This run uses the IHP SG13G2 PDK with a modified .lib file. The gates' delay, capacitance and power values were changed, so the results differ from those of the original IHP SG13G2. The other PDK files (.lef, .gds, wire RC) are unchanged.

### src/rtl/apb_ic_master_sched.sv
// ---------------------------------------------------------------------------
// apb_ic_master_sched
//
// Purpose:
//   Shares one downstream APB bus between NUM_MASTERS upstream APB
//   requesters (the per-core master ports of a vmicro16 cluster) and feeds
//   the APB interconnect slave decoder. Arbitration is round-robin at
//   transaction granularity. The granted master keeps the bus until its
//   transfer completes, and nothing preempts it. The block regenerates the
//   SETUP/ACCESS phases downstream and returns PREADY only to the owner.
//
//   Every transfer takes IDLE -> SETUP -> ACCESS(+wait states) -> IDLE.
//   The IDLE cycle is mandatory between transfers, so back-to-back
//   transfers take at least 3 cycles each.
//
// Optional feature:
//   APB_SCHED_TIMEOUT_EN - adds an ACCESS-phase watchdog. After
//   TIMEOUT_CYCLES ACCESS cycles without M_PREADY, the owner sees a forced
//   completion: S_PREADY = 1, S_PSLVERR = 1 and S_PRDATA = 0. When the
//   macro is undefined there is no counter and S_PSLVERR is tied to 0.
//
// Ports:
//   clk, reset      - system clock, synchronous active-high reset
//   S_PSELx         - per-master request (PSEL)
//   S_PADDR         - per-master address, master i in slice i
//   S_PWRITE        - per-master write flag
//   S_PWDATA        - per-master write data, master i in slice i
//   S_PRDATA        - read data broadcast to all masters
//   S_PREADY        - per-master completion strobe (owner bit only)
//   S_PSLVERR       - per-master error strobe (watchdog only)
//   M_PSELx ..      - downstream APB master signals
//   M_PRDATA        - downstream read data
//   M_PREADY        - downstream ready
//   grants          - one-hot current or last bus owner
// ---------------------------------------------------------------------------
module apb_ic_master_sched #(
    parameter int NUM_MASTERS    = 4,
    parameter int ADDR_W         = 16,
    parameter int DATA_W         = 16,
    parameter int TIMEOUT_CYCLES = 255
) (
    input  logic                          clk,
    input  logic                          reset,

    input  logic [NUM_MASTERS-1:0]        S_PSELx,
    input  logic [NUM_MASTERS*ADDR_W-1:0] S_PADDR,
    input  logic [NUM_MASTERS-1:0]        S_PWRITE,
    input  logic [NUM_MASTERS*DATA_W-1:0] S_PWDATA,
    output logic [DATA_W-1:0]             S_PRDATA,
    output logic [NUM_MASTERS-1:0]        S_PREADY,
    output logic [NUM_MASTERS-1:0]        S_PSLVERR,

    output logic                          M_PSELx,
    output logic                          M_PENABLE,
    output logic [ADDR_W-1:0]             M_PADDR,
    output logic                          M_PWRITE,
    output logic [DATA_W-1:0]             M_PWDATA,
    input  logic [DATA_W-1:0]             M_PRDATA,
    input  logic                          M_PREADY,

    output logic [NUM_MASTERS-1:0]        grants
);

    localparam int IDX_W = (NUM_MASTERS > 1) ? $clog2(NUM_MASTERS) : 1;

    // Elaboration-time parameter sanity checks.
    if (NUM_MASTERS < 2 || NUM_MASTERS > 8) begin : g_bad_num_masters
        $error("apb_ic_master_sched: NUM_MASTERS must be 2..8");
    end
    if (TIMEOUT_CYCLES < 1) begin : g_bad_timeout
        $error("apb_ic_master_sched: TIMEOUT_CYCLES must be >= 1");
    end

    typedef enum logic [1:0] {
        ST_IDLE   = 2'd0,
        ST_SETUP  = 2'd1,
        ST_ACCESS = 2'd2
    } state_t;

    // -----------------------------------------------------------------------
    // State
    // -----------------------------------------------------------------------
    state_t                 state_q;
    logic [NUM_MASTERS-1:0] grants_q;
    logic [IDX_W-1:0]       owner_q;     // binary index of grants_q
    logic                   psel_q;
    logic                   penable_q;
    logic [ADDR_W-1:0]      paddr_q;
    logic                   pwrite_q;
    logic [DATA_W-1:0]      pwdata_q;

    // Per-master views of the flattened request buses.
    logic [ADDR_W-1:0] s_paddr_a  [NUM_MASTERS];
    logic [DATA_W-1:0] s_pwdata_a [NUM_MASTERS];

    for (genvar g = 0; g < NUM_MASTERS; g++) begin : g_unpack
        assign s_paddr_a[g]  = S_PADDR[g*ADDR_W +: ADDR_W];
        assign s_pwdata_a[g] = S_PWDATA[g*DATA_W +: DATA_W];
    end

    // -----------------------------------------------------------------------
    // Round-robin winner search. The search starts at the master after the
    // current owner and wraps, so the master just served is checked last.
    // The owner itself is still a candidate when it is the only requester.
    // -----------------------------------------------------------------------
    logic                   win_valid;
    logic [IDX_W-1:0]       win_idx;
    logic [IDX_W:0]         cand_sum;
    logic [NUM_MASTERS-1:0] grants_d;

    // NOTE: every signal gets a default at the top of always_comb, so no
    // path through the block leaves it unassigned and infers a latch.
    always_comb begin
        win_valid = 1'b0;
        win_idx   = owner_q;
        cand_sum  = '0;
        for (int i = 1; i <= NUM_MASTERS; i++) begin
            cand_sum = {1'b0, owner_q} + (IDX_W+1)'(i);
            if (cand_sum >= (IDX_W+1)'(NUM_MASTERS)) begin
                cand_sum = cand_sum - (IDX_W+1)'(NUM_MASTERS);
            end
            if (!win_valid && S_PSELx[cand_sum[IDX_W-1:0]]) begin
                win_valid = 1'b1;
                win_idx   = cand_sum[IDX_W-1:0];
            end
        end
    end

    always_comb begin
        grants_d          = '0;
        grants_d[win_idx] = 1'b1;
    end

    // -----------------------------------------------------------------------
    // Optional ACCESS-phase watchdog
    // -----------------------------------------------------------------------
    logic timeout_hit;

`ifdef APB_SCHED_TIMEOUT_EN
    localparam int WD_W = ($clog2(TIMEOUT_CYCLES + 1) > 8) ?
                          $clog2(TIMEOUT_CYCLES + 1) : 8;

    logic [WD_W-1:0] wdog_q;

    // wdog_q holds the number of ACCESS cycles already completed, so the
    // current cycle is ACCESS cycle wdog_q+1. The watchdog fires on cycle
    // number TIMEOUT_CYCLES. A ready slave takes priority over the watchdog.
    assign timeout_hit = (state_q == ST_ACCESS) && !M_PREADY &&
                         (wdog_q == WD_W'(TIMEOUT_CYCLES - 1));

    always_ff @(posedge clk) begin
        if (reset) begin
            wdog_q <= '0;
        end else if (state_q == ST_IDLE && win_valid) begin
            wdog_q <= '0;
        end else if (state_q == ST_ACCESS) begin
            wdog_q <= wdog_q + 1'b1;
        end
    end
`else
    assign timeout_hit = 1'b0;
`endif

    // -----------------------------------------------------------------------
    // Scheduler FSM with registered downstream controls
    // -----------------------------------------------------------------------
    // NOTE: sequential state uses non-blocking assignments only. Every
    // register then samples pre-edge values, whatever the statement order.
    always_ff @(posedge clk) begin
        if (reset) begin
            state_q   <= ST_IDLE;
            grants_q  <= {{(NUM_MASTERS-1){1'b0}}, 1'b1};
            owner_q   <= '0;
            psel_q    <= 1'b0;
            penable_q <= 1'b0;
            // NOTE: the address/data latches are reset too. They are
            // plain registers and not a memory, and clearing them keeps
            // the downstream bus free of X after reset.
            paddr_q   <= '0;
            pwrite_q  <= 1'b0;
            pwdata_q  <= '0;
        end else begin
            case (state_q)
                ST_IDLE: begin
                    // With no request, grants keeps the last owner. That
                    // owner is the base for the next round-robin search.
                    if (win_valid) begin
                        state_q   <= ST_SETUP;
                        grants_q  <= grants_d;
                        owner_q   <= win_idx;
                        paddr_q   <= s_paddr_a[win_idx];
                        pwrite_q  <= S_PWRITE[win_idx];
                        pwdata_q  <= s_pwdata_a[win_idx];
                        psel_q    <= 1'b1;
                        penable_q <= 1'b0;
                    end
                end

                ST_SETUP: begin
                    state_q   <= ST_ACCESS;
                    penable_q <= 1'b1;
                end

                ST_ACCESS: begin
                    // The owner's S_PSELx is not checked here. A master
                    // that drops PSEL mid-transfer still gets completion.
                    if (M_PREADY || timeout_hit) begin
                        state_q   <= ST_IDLE;
                        psel_q    <= 1'b0;
                        penable_q <= 1'b0;
                    end
                end

                default: begin
                    state_q   <= ST_IDLE;
                    psel_q    <= 1'b0;
                    penable_q <= 1'b0;
                end
            endcase
        end
    end

    // -----------------------------------------------------------------------
    // Upstream completion. It is combinational in the ACCESS cycle where
    // the slave is ready or the watchdog fires. Reset masks it, so an
    // aborted transfer never produces a PREADY pulse.
    // -----------------------------------------------------------------------
    logic xfer_done;
    logic xfer_err;

    assign xfer_done = (state_q == ST_ACCESS) && !reset &&
                       (M_PREADY || timeout_hit);
    assign xfer_err  = xfer_done && timeout_hit;

    assign S_PREADY  = xfer_done ? grants_q : '0;
`ifdef APB_SCHED_TIMEOUT_EN
    assign S_PSLVERR = xfer_err ? grants_q : '0;
`else
    assign S_PSLVERR = '0;
`endif
    // Broadcast read data. Masters qualify it with their own S_PREADY bit.
    assign S_PRDATA  = xfer_err ? '0 : M_PRDATA;

    // -----------------------------------------------------------------------
    // Downstream bus
    // -----------------------------------------------------------------------
    assign M_PSELx   = psel_q;
    assign M_PENABLE = penable_q;
    assign M_PADDR   = paddr_q;
    assign M_PWRITE  = pwrite_q;
    assign M_PWDATA  = pwdata_q;
    assign grants    = grants_q;

endmodule

### config.mk
export PLATFORM = ihp-sg13g2
export DESIGN_NAME = apb_ic_master_sched
export DESIGN_NICKNAME = d
export VERILOG_FILES = /design/src/rtl/apb_ic_master_sched.sv
export SDC_FILE = /design/constraint.sdc
export NUM_CORES = 1
export LEC_CHECK = 0
export ABC_AREA = 1
export BUFFER_PORTS_ARGS = -buffer_cell sg13g2_buf_2
export CORE_MARGIN = 24
export CORE_UTILIZATION = 43
export CTS_CLUSTER_DIAMETER = 200
export CTS_CLUSTER_SIZE = 8
export DETAILED_ROUTE_END_ITERATION = 8
export GPL_ROUTABILITY_DRIVEN = 1
export LIB_FILES = /design/modified/sg13g2_stdcell_typ_1p20V_25C.lib
export PLACE_DENSITY = 0.79
export SETUP_SLACK_MARGIN = 0.4
export SLEW_MARGIN = 20
export SYNTH_ARGS = -nofsm -noshare
export SYNTH_HDL_FRONTEND = slang
export SYNTH_SLANG_ARGS = --single-unit
### constraint.sdc
create_clock -name clk -period 0.91 [get_ports clk]
set_input_delay 0.273 -clock clk [delete_from_list [all_inputs] [get_ports clk]]
set_output_delay 0.273 -clock clk [all_outputs]
set_load 0.05 [all_outputs]
### ihp-sg13g2_excerpts/config.mk
# Excerpt of ihp-sg13g2/config.mk
# A value set with ?= is a default, which the design's own settings replace.
export DONT_USE_CELLS += \
sg13g2_lgcp_1 \
sg13g2_sighold \
sg13g2_slgcp_1 \
sg13g2_dfrbp_2
export IO_PLACER_V ?= Metal2
export IO_PLACER_H ?= Metal3
export CORE_MARGIN ?= 17.5
export PLACE_DENSITY ?= 0.65
export MIN_ROUTING_LAYER    ?= Metal2
export MAX_ROUTING_LAYER    ?= Metal5
### ihp-sg13g2_excerpts/tech.lef
# Excerpt of ihp-sg13g2/lef/sg13g2_tech.lef
LAYER Metal2
  TYPE ROUTING ;
  DIRECTION VERTICAL ;
  PITCH 0.48 ;
  WIDTH 0.20 ;
END Metal2
LAYER Metal3
  TYPE ROUTING ;
  DIRECTION HORIZONTAL ;
  PITCH 0.42 ;
  WIDTH 0.20 ;
END Metal3
LAYER Metal4
  TYPE ROUTING ;
  DIRECTION VERTICAL ;
  PITCH 0.48 ;
  WIDTH 0.20 ;
END Metal4
LAYER Metal5
  TYPE ROUTING ;
  DIRECTION HORIZONTAL ;
  PITCH 0.42 ;
  WIDTH 0.20 ;
END Metal5
# Excerpt of ihp-sg13g2/lef/sg13g2_stdcell.lef
SITE CoreSite
  CLASS CORE ;
  SIZE 0.48 BY 3.78 ;
END CoreSite
### ihp-sg13g2_excerpts/setRC.tcl
# Excerpt of ihp-sg13g2/setRC.tcl
# Resistance in kohm and capacitance in pF, per um of wire. Final timing uses extracted values instead.
set_layer_rc -layer Metal2 -resistance 2.53519E-03 -capacitance 1.69121E-04
set_layer_rc -layer Metal3 -resistance 1.54329E-03 -capacitance 1.82832E-04
set_layer_rc -layer Metal4 -resistance 6.31424E-04 -capacitance 1.66454E-04
set_layer_rc -layer Metal5 -resistance 6.84051E-04 -capacitance 8.57431E-05
set_wire_rc -signal -resistance 2.07259E-03 -capacitance 1.73072E-04
set_wire_rc -clock -resistance 2.48603E-03 -capacitance 1.44812E-04
### ihp-sg13g2_excerpts/modified/cells.lib
/* modified .lib (not the original values) */
/* An excerpt, not the whole library; the values are the modified ones that the flow read. It holds,
   for a selection of cell families, the type with the most instances after synthesis (run 1). It
   also covers part of the worst setup path after synthesis (run 1). Delay tables are given for some
   arcs of that path, cut to the rows and columns near its slews and loads. Further tables are
   examples, with their first few index points only. Everything else is left out. */
/* /design/modified/sg13g2_stdcell_typ_1p20V_25C.lib (modified) */
library (sg13g2_stdcell_typ_1p20V_25C) {
  delay_model : table_lookup;
  capacitive_load_unit (1,pf);
  leakage_power_unit : "1pW";
  time_unit : "1ns";
  voltage_unit : "1V";
  input_threshold_pct_fall : 50;
  input_threshold_pct_rise : 50;
  nom_voltage : 1.2;
  output_threshold_pct_fall : 50;
  output_threshold_pct_rise : 50;
  slew_lower_threshold_pct_fall : 20;
  slew_lower_threshold_pct_rise : 20;
  slew_upper_threshold_pct_fall : 80;
  slew_upper_threshold_pct_rise : 80;
  power_lut_template (POWER_7x7ds1) {
    variable_1 : input_transition_time;
    variable_2 : total_output_net_capacitance;
  }
  lu_table_template (TIMING_DELAY_7x7ds1) {
    variable_1 : input_net_transition;
    variable_2 : total_output_net_capacitance;
  }
  power_lut_template (passive_POWER_7x1ds1) {
    variable_1 : input_transition_time;
  }
  cell (sg13g2_a21oi_1) {
    area : 9.072;
    cell_leakage_power : 115.622;
    pin (Y) {
      direction : "output";
      function : "!((A1*A2)+B1)";
      max_capacitance : 0.3;
      timing () {
        related_pin : "A1";
        timing_sense : negative_unate;
        timing_type : combinational;
        cell_rise (TIMING_DELAY_7x7ds1) {
          index_1 ("0.0186, 0.0966");
          index_2 ("0.001, 0.0234");
          values ( \
            "0.0497248, 0.189425", \
            "0.0770067, 0.223832" \
          );
        }
      }
    }
    pin (A1) {
      direction : "input";
      capacitance : 0.00213988;
    }
    pin (A2) {
      direction : "input";
      capacitance : 0.00216514;
    }
    pin (B1) {
      direction : "input";
      capacitance : 0.00204359;
    }
  }
  cell (sg13g2_buf_1) {
    area : 7.2576;
    cell_leakage_power : 94.8726;
    pin (X) {
      direction : "output";
      function : "A";
      max_capacitance : 0.3;
      timing () {
        related_pin : "A";
        timing_sense : positive_unate;
        timing_type : combinational;
        cell_fall (TIMING_DELAY_7x7ds1) {
          index_1 ("0.0186, 0.0966");
          index_2 ("0.001, 0.0234");
          values ( \
            "0.0421586, 0.0863128", \
            "0.068385, 0.113709" \
          );
        }
      }
    }
    pin (A) {
      direction : "input";
      capacitance : 0.00196915;
    }
  }
  cell (sg13g2_dfrbpq_1) {
    area : 48.9888;
    cell_leakage_power : 413.518;
    pin (Q) {
      direction : "output";
      function : "IQ";
      max_capacitance : 0.3;
      timing () {
        related_pin : "CLK";
        timing_sense : non_unate;
        timing_type : rising_edge;
        cell_rise (TIMING_DELAY_7x7ds1) {
          index_1 ("0.0186, 0.0966");
          index_2 ("0.001, 0.0234");
          values ( \
            "0.0984766, 0.13958", \
            "0.122146, 0.163612" \
          );
        }
      }
    }
    pin (CLK) {
      direction : "input";
      capacitance : 0.00193878;
      internal_power () {
        rise_power (passive_POWER_7x1ds1) {
          index_1 ("0.0186, 0.0966, 0.174");
          values ( \
            "0.0178958, 0.01727, 0.0173128" \
          );
        }
      }
    }
    pin (D) {
      direction : "input";
      capacitance : 0.000993734;
    }
    pin (RESET_B) {
      direction : "input";
      capacitance : 0.00356066;
    }
    ff (IQ,IQN) {
      clear : "RESET_B'";
      clocked_on : "CLK";
      next_state : "D";
    }
  }
  cell (sg13g2_inv_1) {
    area : 5.4432;
    cell_leakage_power : 74.9738;
    pin (Y) {
      direction : "output";
      function : "!(A)";
      max_capacitance : 0.3;
      timing () {
        related_pin : "A";
        timing_sense : negative_unate;
        timing_type : combinational;
        cell_rise (TIMING_DELAY_7x7ds1) {
          index_1 ("0.0186, 0.0966");
          index_2 ("0.001, 0.0234");
          values ( \
            "0.0228268, 0.0942356", \
            "0.0442151, 0.141391" \
          );
        }
      }
    }
    pin (A) {
      direction : "input";
      capacitance : 0.00298215;
    }
  }
  cell (sg13g2_nand3_1) {
    area : 9.072;
    cell_leakage_power : 87.1848;
    pin (Y) {
      direction : "output";
      function : "!(A*B*C)";
      max_capacitance : 0.3;
      timing () {
        related_pin : "A";
        timing_sense : negative_unate;
        timing_type : combinational;
        cell_fall (TIMING_DELAY_7x7ds1) {
          index_1 ("0.0186, 0.0966");
          index_2 ("0.001, 0.0234");
          values ( \
            "0.0276756, 0.113553", \
            "0.043735, 0.136761" \
          );
        }
      }
      internal_power () {
        related_pin : "C";
        rise_power (POWER_7x7ds1) {
          index_1 ("0.0186, 0.0966, 0.174");
          index_2 ("0.001, 0.0234");
          values ( \
            "0.00444719, 0.00446972", \
            "0.00404572, 0.00426797", \
            "0.00415897, 0.00416132" \
          );
        }
      }
    }
    pin (A) {
      direction : "input";
      capacitance : 0.00230382;
    }
    pin (B) {
      direction : "input";
      capacitance : 0.00240759;
    }
    pin (C) {
      direction : "input";
      capacitance : 0.00238334;
    }
  }
  cell (sg13g2_nor2_1) {
    area : 7.2576;
    pin (Y) {
      direction : "output";
      function : "!(A+B)";
      max_capacitance : 0.3;
      timing () {
        related_pin : "B";
        timing_sense : negative_unate;
        timing_type : combinational;
        cell_rise (TIMING_DELAY_7x7ds1) {
          index_1 ("0.0186, 0.0966");
          index_2 ("0.001, 0.0234, 0.039");
          values ( \
            "0.0350893, 0.166205, 0.255397", \
            "0.0577351, 0.201156, 0.290447" \
          );
        }
      }
    }
    pin (A) {
      direction : "input";
      capacitance : 0.00246295;
    }
    pin (B) {
      direction : "input";
      capacitance : 0.00236444;
    }
  }
  cell (sg13g2_nor2b_1) {
    area : 9.072;
    cell_leakage_power : 134.166;
    pin (Y) {
      direction : "output";
      function : "!(A+!B_N)";
      max_capacitance : 0.3;
      timing () {
        related_pin : "A";
        timing_sense : negative_unate;
        timing_type : combinational;
        cell_rise (TIMING_DELAY_7x7ds1) {
          index_1 ("0.0186, 0.0966, 0.174");
          index_2 ("0.0234, 0.039, 0.0648");
          values ( \
            "0.166407, 0.255673, 0.402542", \
            "0.201326, 0.290707, 0.438132", \
            "0.234434, 0.325224, 0.472234" \
          );
        }
      }
    }
    pin (A) {
      direction : "input";
      capacitance : 0.00236802;
    }
    pin (B_N) {
      direction : "input";
      capacitance : 0.0018354;
    }
  }
  cell (sg13g2_o21ai_1) {
    area : 9.072;
    cell_leakage_power : 110.177;
    pin (Y) {
      direction : "output";
      function : "!((A1+A2)*B1)";
      max_capacitance : 0.3;
      timing () {
        related_pin : "A1";
        timing_sense : negative_unate;
        timing_type : combinational;
        cell_rise (TIMING_DELAY_7x7ds1) {
          index_1 ("0.0186, 0.0966, 0.174");
          index_2 ("0.001, 0.0234, 0.039");
          values ( \
            "0.0401049, 0.134176, 0.19859", \
            "0.057209, 0.153619, 0.218203", \
            "0.0683304, 0.170259, 0.235079" \
          );
        }
      }
      internal_power () {
        related_pin : "B1";
        rise_power (POWER_7x7ds1) {
          index_1 ("0.0186, 0.0966, 0.174");
          index_2 ("0.001, 0.0234");
          values ( \
            "0.00322788, 0.00420673", \
            "0.00293556, 0.00375687", \
            "0.00321818, 0.00348115" \
          );
        }
      }
    }
    pin (A1) {
      direction : "input";
      capacitance : 0.00262981;
    }
    pin (A2) {
      direction : "input";
      capacitance : 0.00260567;
    }
    pin (B1) {
      direction : "input";
      capacitance : 0.00250351;
    }
  }
  cell (sg13g2_tiehi) {
    area : 7.2576;
    cell_leakage_power : 44.7109;
    pin (L_HI) {
      direction : "output";
      function : "1";
    }
  }
  cell (sg13g2_xnor2_1) {
    area : 14.5152;
    cell_leakage_power : 179.186;
    pin (Y) {
      direction : "output";
      function : "!(A^B)";
      max_capacitance : 0.3;
      timing () {
        related_pin : "A";
        timing_sense : non_unate;
        timing_type : combinational;
        cell_rise (TIMING_DELAY_7x7ds1) {
          index_1 ("0.0186, 0.0966");
          index_2 ("0.001, 0.0234, 0.039");
          values ( \
            "0.0440608, 0.150996, 0.223841", \
            "0.0663696, 0.177052, 0.250192" \
          );
        }
      }
    }
    pin (A) {
      direction : "input";
      capacitance : 0.00387904;
    }
    pin (B) {
      direction : "input";
      capacitance : 0.00351093;
    }
  }
}
The following results are with the modified .lib, not the original.
* Yosys cells after proc, flatten, opt, wreduce, memory -nomap -nowiden
Cells that the tools add are included.
Word-level totals: register bits 43, latch bits 0, memory bits (writable) 0, memory bits (read-only) 0, input port bits 155, output and inout bits 63, logic and storage cells 86, memories 0
Operators by class: add/sub/neg operators 8, $mul 0, divide/modulo/power cells 0, order comparisons 11, equality and inequality tests 4, shift-type cells 0, multiplexer cells 39, bitwise operators 2, reductions and logical operators 14
Operator list (number):
- binary-select mux 16 bit (select 2 bit) | 2
- two-way mux 16 bit | 4
- two-way mux 2 bit | 10
- greater-or-equal comparator 3 bit, second input constant | 5
- < comparator 2 x 3 -> 1 bit, second input constant | 5
- two-way mux 1 bit | 13
- binary-select mux 1 bit (select 2 bit) | 5
- subtractor 2 x 1 -> 2 bit, second input constant | 4
- adder 2 x 2 -> 3 bit, second input constant | 2
- logical AND 1 bit | 6
- case mux 1 bit (3 select lines) | 2
- case mux 2 bit (3 select lines) | 1
- logical NOT 1 bit | 4
- two-way mux 4 bit | 1
- inequality test 2 bit, second input constant | 2
- AND reduction 2 bit | 2
- adder 2 x 1 -> 3 bit, second input constant | 1
- adder 2 x 3 -> 3 bit, second input constant | 1
- inverter 2 -> 3 bit | 1
- AND reduction 3 bit | 1
- demux 1 bit (select 2 bit) | 1
- == test 2 x 1 -> 1 bit, second input constant | 1
- == test 2 bit, second input constant | 1
- greater-or-equal comparator 2 x 1 -> 1 bit, second input constant | 1
- 2 further kinds | 2

* Depth between registers and ports, before layout
Gate-level depths: netlist (run 1).
depth after elaboration 19, depth in mapped cells 16, depth with buffers taken out 15

* Worst setup path after synthesis (run 1)
OpenSTA, ideal clock, no wires.
path type input to output, start point input port reset, end point output port S_PREADY[0], arrival time 0.791 ns, required time 0.637 ns, slack -0.154 ns, cell stages on the path 4, buffers on the path 1, cells stage by stage buf_1 -> nor2_1 -> nand3_1 -> nor2b_1
On the way: word-level cells in the longest chain between the ends 4
RTL lines:
- start, declared | RTL line 43 | input logic reset,
- logical NOT 1 bit | RTL line 231 | assign xfer_done = (state_q == ST_ACCESS) && !reset &&
- logical AND 1 bit (2 in series) | RTL line 231
- two-way mux 4 bit | RTL line 235 | assign S_PREADY = xfer_done ? grants_q : '0;
- end, declared | RTL line 50 | output logic [NUM_MASTERS-1:0] S_PREADY,
Every way passes these cells.

* Worst setup path after layout (run 1)
start point register owner_q[0], end point register pwdata_q[9] (netlist: M_PWDATA[9])
On the way: word-level cells in the longest chain between the ends 19, elaborated cells between the ends (all ways) 43, classes of those cells add/sub (8); order compare (4); mux (23); bitwise (1); reduce/logical (7)
RTL lines:
- start, declared | RTL line 85 | logic [IDX_W-1:0] owner_q;
- start signal, assigned | RTL line 190 | owner_q <= win_idx;
- adder 2 x 1 -> 3 bit | RTL line 118 | cand_sum = {1'b0, owner_q} + (IDX_W+1)'(i);
- greater-or-equal comparator 3 bit or subtractor 2 x 1 -> 2 bit (tied branches) | RTL line 119, 120
- two-way mux 2 bit | RTL line 119 | if (cand_sum >= (IDX_W+1)'(NUM_MASTERS)) begin
- binary-select mux 1 bit (select 2 bit) | RTL line 122 | if (!win_valid && S_PSELx[cand_sum[IDX_W-1:0]]) begin
- two-way mux 1 bit (implied by the code) | RTL line 122
- two-way mux 1 bit | RTL line 122
- logical NOT 1 bit | RTL line 122
- logical AND 1 bit | RTL line 122
- [... 2 more ...]
- logical AND 1 bit | RTL line 122
- two-way mux 1 bit | RTL line 122
- logical NOT 1 bit | RTL line 122
- logical AND 1 bit | RTL line 122
- two-way mux 2 bit | RTL line 122
- inverter 2 -> 3 bit (implied by the code) | RTL line 193 | pwdata_q <= s_pwdata_a[win_idx];
- binary-select mux 16 bit (select 2 bit) | RTL line 193
- two-way mux 16 bit (implied by the code) (2 in series) | RTL line 193
- end signal, assigned | RTL line 193
- end, declared | RTL line 90 | logic [DATA_W-1:0] pwdata_q;
Several ways; a longest one is shown, not always the timed one. The select of a mux whose other input is x is not followed. A chain may end at the register's enable or synchronous reset.

* Cells and area after synthesis (run 1), for the excerpt's cell types
Cells by type:
- nand3_1 | number 120, area of all instances 1088.6 um^2
- inv_1 | number 104, area of all instances 566.1 um^2
- o21ai_1 | number 102, area of all instances 925.3 um^2
- dfrbpq_1 | number 42, area of all instances 2057.5 um^2
- buf_1 | number 25, area of all instances 181.4 um^2
- a21oi_1 | number 11, area of all instances 99.8 um^2
- nor2b_1 | number 4, area of all instances 36.3 um^2
- nor2_1 | number 4, area of all instances 29.0 um^2
- xnor2_1 | number 1, area of all instances 14.5 um^2
- tiehi | number 1, area of all instances 7.3 um^2
- types not in the excerpt (14) | number 102, area of all instances 1308.2 um^2
- total | number 516, area of all instances 6314.1 um^2

* Cell delays on the worst setup path before layout (run 1)
OpenSTA, ideal clock, no wires.
Launch: path type input to output, arrival at the input port 0.2730 ns
Arcs:
- buf_1 | pins A to X, edge in and out fall to fall, input transition 0.0000 ns, load 0.0139 pF, cell delay 0.0612 ns
- nor2_1 | pins B to Y, edge in and out fall to rise, input transition 0.0414 ns, load 0.0023 pF, cell delay 0.0497 ns
- nand3_1 | pins A to Y, edge in and out rise to fall, input transition 0.0423 ns, load 0.0092 pF, cell delay 0.0649 ns
- nor2b_1 | pins A to Y, edge in and out fall to rise, input transition 0.0708 ns, load 0.0500 pF, cell delay 0.3419 ns
End of the path: arrival time 0.7907 ns, required time 0.6370 ns, slack -0.1537 ns

The following results are with the modified .lib, not the original.
==> results of run 1 <==
[cells in the final DEF (no fill, tap or decap), types with 3 or more instances in the layout]
| cell type | synthesis | final |
|---|---|---|
| buf_2 | 9 | 176 |
| nand3_1 | 120 | 120 |
| inv_1 | 104 | 103 |
| o21ai_1 | 102 | 102 |
| buf_1 | 25 | 80 |
| buf_8 | 18 | 68 |
| tiehi | 1 | 42 |
| dfrbpq_2 | 0 | 40 |
| nand2_2 | 9 | 23 |
| nand3b_1 | 19 | 19 |
| buf_4 | 6 | 17 |
| nand2_1 | 28 | 14 |
| a21oi_1 | 11 | 9 |
| nor2b_2 | 0 | 4 |
| a21oi_2 | 2 | 4 |
| tielo | 1 | 4 |
| buf_16 | 1 | 4 |
| nor2_1 | 4 | 3 |
| inv_2 | 3 | 3 |
[per-stage QoR]
step / utilization, % / cell area, um^2 / setup WS, ns / hold slack (ns) / power, mW
final: 71.9 / 10200 / -0.101 / 0.190 / 26.7
after global routing: 71.9 / 10200 / -0.167 / 0.198 / 27.9
after CTS: 70.0 / 9930 / -0.0751 / 0.188 / 25.0
after detailed placement: 59.5 / 8430 / -0.223 / 0.177 / 18.6
after global placement: 59.5 / 8430 / -0.170 / 0.177 / 18.2
after floorplan: - / 7530 / -0.0341 / 0.216 / 17.7
[state kept, by name (all words and copies together), names as in the netlist]
signal / cells
M_PWRITE: 1
M_PWDATA: 16
M_PSELx: 1
owner_q: 2
grants: 4
state_q: 2
M_PADDR: 16
[final cells by class]
type	instances	area [um^2]
Timing Repair Buffer	330	4040
Fill cell	689	3990
Clock buffer	15	174
Tie cell	46	334
Inverter	110	640
Multi-Input combinational cell	303	2870
Sequential cell	42	2130
[layer usage]
metal / vias up / global-route usage, %
Metal2: 1947 / 24.5
Metal5: - / 0
Metal3: 173 / 15.1
Metal1: 2293 / -
Metal4: 2 / 0.534
[what timing repair did]
| action | 4_1_cts | 5_1_grt |
|---|---|---|
| setup endpoints to repair | 101 | 101 |
| setup buffers | 25 | 10 |
| pin swaps | 8 | 14 |
| resized for setup | 180 | 30 |
[cells by family after synthesis]
group	share of synthesized area (%)
flip-flops	32.6
XOR/XNOR	0.230
AND/OR/NAND/NOR	27.3
AO/OA/AOI/OAI	16.7
other	0.230
buffers and inverters	22.9
[power by group through the flow]
stage,clock (mW),sequential [mW],combinational [mW]
final,1.27,6.17,19.2
after floorplan,0,6.84,10.9
after CTS,1.30,6.15,17.6
after detailed placement,0,5.91,12.7
after global placement,0,5.88,12.3
after global routing,1.38,6.22,20.3
[critical path: stages, from the launching register on]
cell and delay, ns:
dfrbpq_2 0.15, buf_2 0.08, nand2_1 0.03, nand2_2 0.03, nand2_2 0.04, nand2_2 0.03, inv_2 0.03, o21ai_1 0.04
inv_2 0.07, nand2_2 0.02, nand2_2 0.07, buf_8 0.08, buf_2 0.07, nand3_1 0.02, nand3_1 0.07, o21ai_1 0.06
inv_1 0.04
[worst max-delay path by stage]
stage,to,startpoint,cells after the start,slack [ns]
global route,M_PWDATA[7],owner_q[0],14,-0.17
floorplan,S_PREADY[0],reset,4,-0.03
finish,M_PWDATA[9],owner_q[0],16,-0.10
detailed placement,M_PWDATA[7],S_PSELx[0],15,-0.22
CTS,M_PADDR[13],owner_q[0],15,-0.08
global placement,M_PWDATA[11],S_PSELx[0],14,-0.17
==> flow_metrics.py, run 1 <==
metrics = {
    "status": {
        "status": "finished, violations left",
        "violations": "setup timing",
    },
    "layout": {
        "syn2layout_area_growth_pct": 61.4,
        "drive_gt1_share_pct": 40.8,
        "antennaDiodeCount": 0,
        "fin_nets": 997,
        "final_cells": 846,
    },
    "critical_path": {
        "critical_path_class": "reg2reg",
        "start_kind": "flop",
        "worst_setup_path_end_kind": "flop",
        "rr_startpoint": "owner_q[0]",
        "reg2reg_slack_ns": -0.10,
        "worstPathArrival_ns": 1.11,
        "path_max_fanout": 6,
        "r2r-end": "M_PWDATA[9]",
        "r2r_cells": 16,
        "required_ns": 1.01,
    },
    "die": {
        "die_w_um": 169,
        "taps": 0,
        "die_y_um": 169,
        "core.rowCount": 31,
        "core_area_mm2": 0.0142,
        "dieArea_mm2": 0.0286,
        "start_util_pct": 44.5,
        "ioPinCount": 218,
    },
    "routing": {
        "drtIter0Drc": 335,
        "routed_wl_mm": 21.4,
        "route.metal3.wl_mm": 9.29,
        "wl_metal4_mm": 1.06,
        "ant_nets": 0,
        "viasPerCell": 5.22,
        "metal2_length_mm": 11.0,
        "detail_route.wl_per_cell_um": 25.3,
        "dr.pass1.iters": 4,
        "vias": 4415,
        "top_layer_used": "Metal5",
        "drc_errors": 0,
    },
    "worst_hold_path": {
        "hold_start": "grants[1]",
        "min_to": "grants[1]",
        "hp-class": "reg2reg",
        "hold_depth": 2,
    },
    "logic_synthesis": {
        "ys_ff_latch": 42,
        "yosys.area.top_type_share_pct": 32.6,
        "synth.cells.most_frequent": "nand3_1, inv_1, o21ai_1",
        "synth_cell_type_count": 24,
        "yosysMostFrequentCell": "nand3_1",
        "synth.avg_cell_area_um2": 12.2,
        "seq_area_frac_synth_pct": 32.6,
        "synth_warnings": 1,
        "synthFlopType": "dfrbpq_1",
        "syn_area_mm2": 0.00631,
        "synth_top_area_cell": "dfrbpq_1",
        "synthCells": 516,
        "synthTopCellsByArea": "dfrbpq_1, nand3_1, o21ai_1",
    },
    "timing": {
        "worstMarginPinSlew_ns": 0.126,
        "drv_fanout": 0,
        "finalCritPeriodShare_pct": 111,
        "min_period_ns": 1.01,
        "setup_ws_ns": -0.101,
        "fin_worst_skew_ns": 0.00623,
        "slew_headroom_pct": 95.0,
        "timing.setup.tns_ns": -2.65,
        "hold_viol": 0,
        "slew_viol_final": 0,
        "fmax_mhz": 989,
        "rsz0062_at_grt": "true",
        "setup_viol": 40,
    },
    "placed_design": {
        "place_hpwl_mm": 17.5,
        "io_buffers": 181,
        "gp_congestion": 0.622,
        "dp_cells": 796,
    },
    "grt": {
        "grt_usage_pct": 9.75,
        "grt_max_degree": 9,
        "grt_overflow": 0,
        "antenna_found_initial": 0,
        "grt_pass1_vias": 4505,
        "grt_pass1_wl_mm": 31.3,
    },
    "clock_tree": {
        "cts-root-buf": "buf_4",
        "cts_tree": "done",
        "clk-insertion-delay-late_ns": 0.17,
        "clockBufferDepth": 2,
        "cts_hold_buf": 0,
        "ctsHtreeMaxLevel": 3,
        "path_clk_slew_ns": 0.04,
        "cts.sinks": 42,
        "cts_buffers": 9,
    },
    "pwr": {
        "pwr-share-comb_pct": 72.1,
        "swShare_pct": 25.0,
        "p_clk_share_pct": 4.8,
        "vdd_drop_max_mv": 85.9,
        "sequentialPowerShare_pct": 23.1,
        "switching_power_mw": 6.68,
        "power_leakage_nw": 290,
        "power.density_mw_per_mm2": 2620,
        "internal_power_mw": 20.0,
    },
    "job": {
        "maxCapViolCount": 0,
    },
}
Note: power is estimated with default switching activity, not from simulation.
==> run 2, diff against run 1 <==
--- a/config.mk
+++ b/config.mk
@@ -8,13 +8,14 @@
 export ABC_AREA = 1
 export BUFFER_PORTS_ARGS = -buffer_cell sg13g2_buf_2
 export CORE_MARGIN = 24
-export CORE_UTILIZATION = 43
+export CORE_UTILIZATION = 44
+export CTS_BUF_LIST = sg13g2_buf_8
 export CTS_CLUSTER_DIAMETER = 200
 export CTS_CLUSTER_SIZE = 8
 export DETAILED_ROUTE_END_ITERATION = 8
 export GPL_ROUTABILITY_DRIVEN = 1
 export LIB_FILES = /design/modified/sg13g2_stdcell_typ_1p20V_25C.lib
-export PLACE_DENSITY = 0.79
+export PLACE_DENSITY = 0.8
 export SETUP_SLACK_MARGIN = 0.4
 export SLEW_MARGIN = 20
 export SYNTH_ARGS = -nofsm -noshare
The following results are with the modified .lib, not the original.
==> run 2 against run 1 <==
  * The flow still finishes with violations (setup timing)
  * Maximum frequency down 0.97%
  * Sequential power about the same
  * Design area down 1.2%
  * Count of clock-buffer cells in the layout down 6
  * First-iteration DRC count down 21%
  * Clock power up 54%
  * Sequential cell count unchanged
  * Clock skew down 0.0031 ns
  * Register-to-register slack about the same
  * Routed wire length down 0.29%
  * Global-route usage down 0.085 points
  * Via count up 0.82%
==> flow_metrics.py, run 2 (synthesis gave the netlist of run 1 again) <==
metrics = {
    "status": {
        "status": "finished, violations left",
        "violations": "setup timing",
    },
    "placed_design": {
        "place_hpwl_mm": 17.1,
        "gp_congestion": 0.611,
        "place_area_mm2": 0.00828,
        "io_buffers": 181,
    },
    "timing": {
        "hold_viol": 0,
        "slew_viol_final": 0,
        "setup_ws_ns": -0.111,
        "finalCritPeriodShare_pct": 112,
        "fin_worst_skew_ns": 0.00314,
        "setup_viol": 37,
        "fmax_mhz": 979,
        "drv_fanout": 0,
        "slew_headroom_pct": 94.6,
        "rsz0062_at_grt": "true",
        "worstMarginPinSlew_ns": 0.136,
        "min_period_ns": 1.02,
    },
    "die": {
        "start_util_pct": 45.1,
        "die_y_um": 168,
        "die_w_um": 168,
        "taps": 0,
        "core_area_mm2": 0.0140,
        "ioPinCount": 218,
        "core.rowCount": 31,
        "dieArea_mm2": 0.0282,
    },
    "grt": {
        "grt_usage_pct": 9.66,
        "grt_overflow": 0,
        "grt_max_degree": 9,
        "grt_pass1_vias": 4252,
        "grt_pass1_wl_mm": 30.4,
        "antenna_found_initial": 0,
    },
    "routing": {
        "detail_route.wl_per_cell_um": 25.7,
        "routed_wl_mm": 21.3,
        "drtIter0Drc": 266,
        "viasPerCell": 5.37,
        "dr.pass1.iters": 4,
        "drc_errors": 0,
        "ant_nets": 0,
        "vias": 4451,
    },
    "layout": {
        "mostFrequentLayoutCell": "buf_2",
        "postLayoutCoreUtil_pct": 71.9,
        "drive_gt1_share_pct": 40.4,
        "antennaDiodeCount": 0,
        "fin_nets": 980,
        "final_area_mm2": 0.0101,
        "final_cell_mix": "buf_2, nand3_1, inv_1",
        "syn2layout_area_growth_pct": 59.5,
    },
    "critical_path": {
        "startpoint": "S_PSELx[2]",
        "rr_startpoint": "owner_q[0]",
        "slowest_delay_ns": 0.08,
        "worstPathArrival_ns": 1.08,
        "worst_setup_path_end_kind": "flop",
        "required_ns": 0.96,
        "worstPathCellList": "buf_2 > nand2_1 > nand2_2 > nand2_2 > nand3_1 > nor2_2 > o21ai_1 > buf_2 > buf_8 > buf_2 > nand3_1 > nand3_1 > o21ai_1 > inv_1",
        "path_max_fanout": 6,
        "cpMaxStageDelayCell": "buf_2",
        "critical_path_class": "in2reg",
        "start_kind": "primary input",
    },
    "clock_tree": {
        "cts.sinks": 42,
        "cts_tree": "done",
        "cts-root-buf": "buf_8",
        "clockBufferDepth": 2,
        "cts_hold_buf": 0,
        "path_clk_slew_ns": 0.02,
        "ctsHtreeMaxLevel": 3,
        "clk-insertion-delay-late_ns": 0.13,
        "cts_buffers": 9,
    },
    "worst_hold_path": {
        "hp-class": "reg2reg",
        "hold_start": "grants[1]",
    },
    "pwr": {
        "power_leakage_nw": 288,
        "power.density_mw_per_mm2": 2540,
        "vdd_drop_max_mv": 97.0,
        "power_mw": 25.6,
    },
    "job": {
        "maxCapViolCount": 0,
    },
}
## run 2: cell count changes in the layout (fill, tap and decap cells not counted), sizes merged
cell and change:
buf -23, inv +6
## run 2: layer usage
| layer | routed length [um] | up-vias | GRT usage, % | part of all wire, % |
|---|---|---|---|---|
| Metal1 | - | 2262 | - | - |
| Metal2 | 10900 | 1993 | 24.2 | 51 |
| Metal3 | 9250 | 194 | 15.1 | 43 |
| Metal4 | 1220 | 2 | 0.460 | 5.7 |
| Metal5 | 2 | - | 0 | 0.0094 |
## run 2: per-stage QoR
step | cells | hold WS, ns | TNS [ns] | setup WS [ns]
2_1_floorplan | 560 | 0.216 | -0.136 | -0.0341
3_3_place_gp | 777 | 0.177 | -6.08 | -0.194
3_5_place_dp | 777 | 0.178 | -8.19 | -0.236
4_1_cts | 816 | 0.187 | -1.99 | -0.0772
5_1_grt | 829 | 0.198 | -5.71 | -0.188
6_report | 829 | 0.186 | -2.80 | -0.111
## run 2: critical path, delay by kind of cell
kind	cells	cell delay, ns
simple gates	7	0.33
buf+inv	5	0.31
compound gates	2	0.14
## run 2: layout make-up
type                            instances  area (um^2)
Fill cell                             662         3940
Timing Repair Buffer                  313         3820
Multi-Input combinational cell        303         2890
Sequential cell                        42         2120
Inverter                              110          650
Tie cell                               46          334
Clock buffer                            9          212
Clock inverter                          6         32.7
## run 2: power breakdown
group | switching, mW | total [mW] | internal (mW)
registers | 0.343 | 6.18 | 5.83
clock network | 0.457 | 1.96 | 1.50
logic | 5.79 | 17.5 | 11.7
## run 2: timing repair
item                                   CTS  global route
resized for setup                      177            28
pin swaps                               18            18
gates cloned                             0             0
endpoints found under the hold margin    0             0
setup endpoints to repair              101           101
setup buffers                           24            13
## run 2: worst paths after layout
kind              slack (ns)  depth (start not counted)          end
setup / recovery       -0.11                         14  M_PWDATA[7]
hold / removal          0.19                          2    grants[1]
setup reg to reg       -0.11                         14  M_PWDATA[7]
hold reg to reg         0.19                          2    grants[1]
==> run 3, diff against run 2 <==
--- a/config.mk
+++ b/config.mk
@@ -7,6 +7,7 @@
 export LEC_CHECK = 0
 export ABC_AREA = 1
 export BUFFER_PORTS_ARGS = -buffer_cell sg13g2_buf_2
+export CORE_ASPECT_RATIO = 2
 export CORE_MARGIN = 24
 export CORE_UTILIZATION = 44
 export CTS_BUF_LIST = sg13g2_buf_8
The following results are with the modified .lib, not the original.
==> run 3 against run 2 <==
  * The run still ends with setup timing unresolved
  * Clock power hardly changed
  * Sequential cell count stayed put
  * Register-to-register slack worse by 0.04 ns
  * Die area is 2.5% higher
  * Critical path type unchanged
  * Critical endpoint is now M_PWDATA[4]
  * Highest routed layer unchanged
==> flow_metrics.py, run 3 (synthesis gave the netlist of run 1 again) <==
metrics = {
    "critical_path": {
        "slowest_delay_ns": 0.13,
        "critPathBufInv": 6,
        "r2r-end": "M_PWDATA[4]",
        "worst_setup_path_end_kind": "flop",
        "startpoint": "S_PSELx[3]",
        "cp_num_cells": 14,
        "worstPathArrival_ns": 1.12,
        "r2r_cells": 14,
        "required_ns": 0.97,
        "path_max_fanout": 4,
        "crit_end": "M_PWDATA[4]",
        "crit_family": "buffers and inverters",
        "cpMaxStageDelayCell": "o21ai_1",
        "rr_startpoint": "owner_q[0]",
        "start_kind": "primary input",
        "worstPathCellList": "buf_2 > nand2_1 > nand2_2 > o21ai_1 > nor2_1 > o21ai_1 > buf_8 > buf_1 > nand2_2 > buf_2 > buf_8 > o21ai_1 > o21ai_1 > inv_1",
        "cpMostUsedCell": "o21ai_1",
        "critical_path_class": "in2reg",
        "reg2reg_slack_ns": -0.15,
    },
    "job": {
        "maxCapViolCount": 0,
    },
    "grt": {
        "grt_pass1_wl_mm": 32.4,
        "grt_overflow": 0,
        "grt_pass1_vias": 4445,
        "grt_max_degree": 9,
        "grt_usage_pct": 10.3,
        "antenna_found_initial": 0,
    },
    "timing": {
        "finalCritPeriodShare_pct": 117,
        "fmax_mhz": 941,
        "setup_viol": 41,
        "setup_ws_ns": -0.153,
        "worstMarginPinSlew_ns": 0.150,
        "hold_viol": 0,
        "drv_fanout": 0,
        "holdWs_ns": 0.185,
        "fin_worst_skew_ns": 0.00254,
        "min_period_ns": 1.06,
        "slew_viol_final": 0,
        "rsz0062_at_grt": "true",
        "slew_headroom_pct": 94.0,
    },
    "routing": {
        "viasPerCell": 5.45,
        "drtIter0Drc": 471,
        "drc_errors": 0,
        "routed_wl_mm": 22.5,
        "dr.pass1.iters": 4,
        "ant_nets": 0,
        "vias": 4696,
        "detail_route.wl_per_cell_um": 26.1,
    },
    "pwr": {
        "vdd_drop_max_mv": 40.4,
        "power.density_mw_per_mm2": 2790,
        "power_mw": 30.4,
        "power_leakage_nw": 278,
    },
    "die": {
        "die_y_um": 217,
        "ioPinCount": 218,
        "taps": 0,
        "die_w_um": 133,
        "core_area_mm2": 0.0141,
        "start_util_pct": 44.9,
        "core.rowCount": 44,
        "dieArea_mm2": 0.0289,
    },
    "layout": {
        "drive_gt1_share_pct": 40.8,
        "final_cell_mix": "buf_2, nand3_1, inv_1",
        "fin_nets": 1013,
        "mostFrequentLayoutCell": "buf_2",
        "syn2layout_area_growth_pct": 72.1,
        "antennaDiodeCount": 0,
    },
    "clock_tree": {
        "cts_buffers": 9,
        "cts_hold_buf": 0,
        "clockBufferDepth": 2,
        "ctsHtreeMaxLevel": 3,
        "clk-insertion-delay-late_ns": 0.13,
        "cts.sinks": 42,
        "cts_tree": "done",
        "path_clk_slew_ns": 0.02,
        "cts-root-buf": "buf_8",
    },
    "placed_design": {
        "gp_congestion": 0.606,
        "io_buffers": 181,
        "place_hpwl_mm": 17.5,
    },
    "status": {
        "status": "finished, violations left",
        "violations": "setup timing",
    },
    "worst_hold_path": {
        "hp-class": "reg2reg",
    },
}
## run 3: cell count changes in the layout (fill, tap and decap cells not counted), sizes merged
| cell | previous run | this run |
|---|---|---|
| buf | 322 | 355 |
## run 3: power breakdown
part	internal [mW]	switching (mW)	total, mW
combinational	15.9	6.30	22.2
clock	1.50	0.438	1.94
sequential	5.84	0.350	6.19
total	23.3	7.09	30.4
## run 3: through the flow
stage	area, um^2	worst slack, ns	cells	utilization (%)	TNS [ns]
floorplan	7530	-0.0341	560	-	-0.136
global placement	8360	-0.202	787	59.5	-6.74
detailed placement	8360	-0.235	787	59.5	-7.73
CTS	10200	-0.0592	837	72.9	-1.61
global route	10900	-0.243	862	77.4	-8.14
finish	10900	-0.153	862	77.4	-4.63
## run 3: worst min-delay path: stages (launching register included)
cell,delay (ns)
dfrbpq_2,0.12
nand3_1,0.02
o21ai_1,0.02
## run 3: what timing repair did
action / CTS / global route
endpoints found under the setup margin: 101 / 101
pin swaps: 53 / 30
setup buffers: 35 / 25
gates resized for setup: 207 / 46
## run 3: worst min path at each step
stage | start | endpoint | cells after the start
after CTS | grants[2] | grants[2] | 2
after detailed placement | grants[2] | grants[2] | 2
final | grants[2] | grants[2] | 2
after floorplan | state_q[0] | state_q[1] | 3
after global placement | grants[2] | grants[2] | 2
after global routing | grants[2] | grants[2] | 2
## run 3: cell type report
class                      instances  area (um^2)
timing repair buffer             346         4630
sequential                        42         2130
clock inverter                     6         32.7
multi-input combinational        303         2890
fill                             575         3180
inverter                         110          650
clock buffer                       9          212
tie                               46          334
## run 3: per-layer routing
| metal | part of all wire (%) | track usage (%) | vias to the layer above | wire length (um) |
|---|---|---|---|---|
| Metal1 | - | - | 2330 | - |
| Metal2 | 56 | 28.6 | 2111 | 12600 |
| Metal3 | 37 | 13.6 | 251 | 8370 |
| Metal4 | 7.0 | 0.772 | 4 | 1580 |
| Metal5 | 0.15 | 0 | - | 33 |
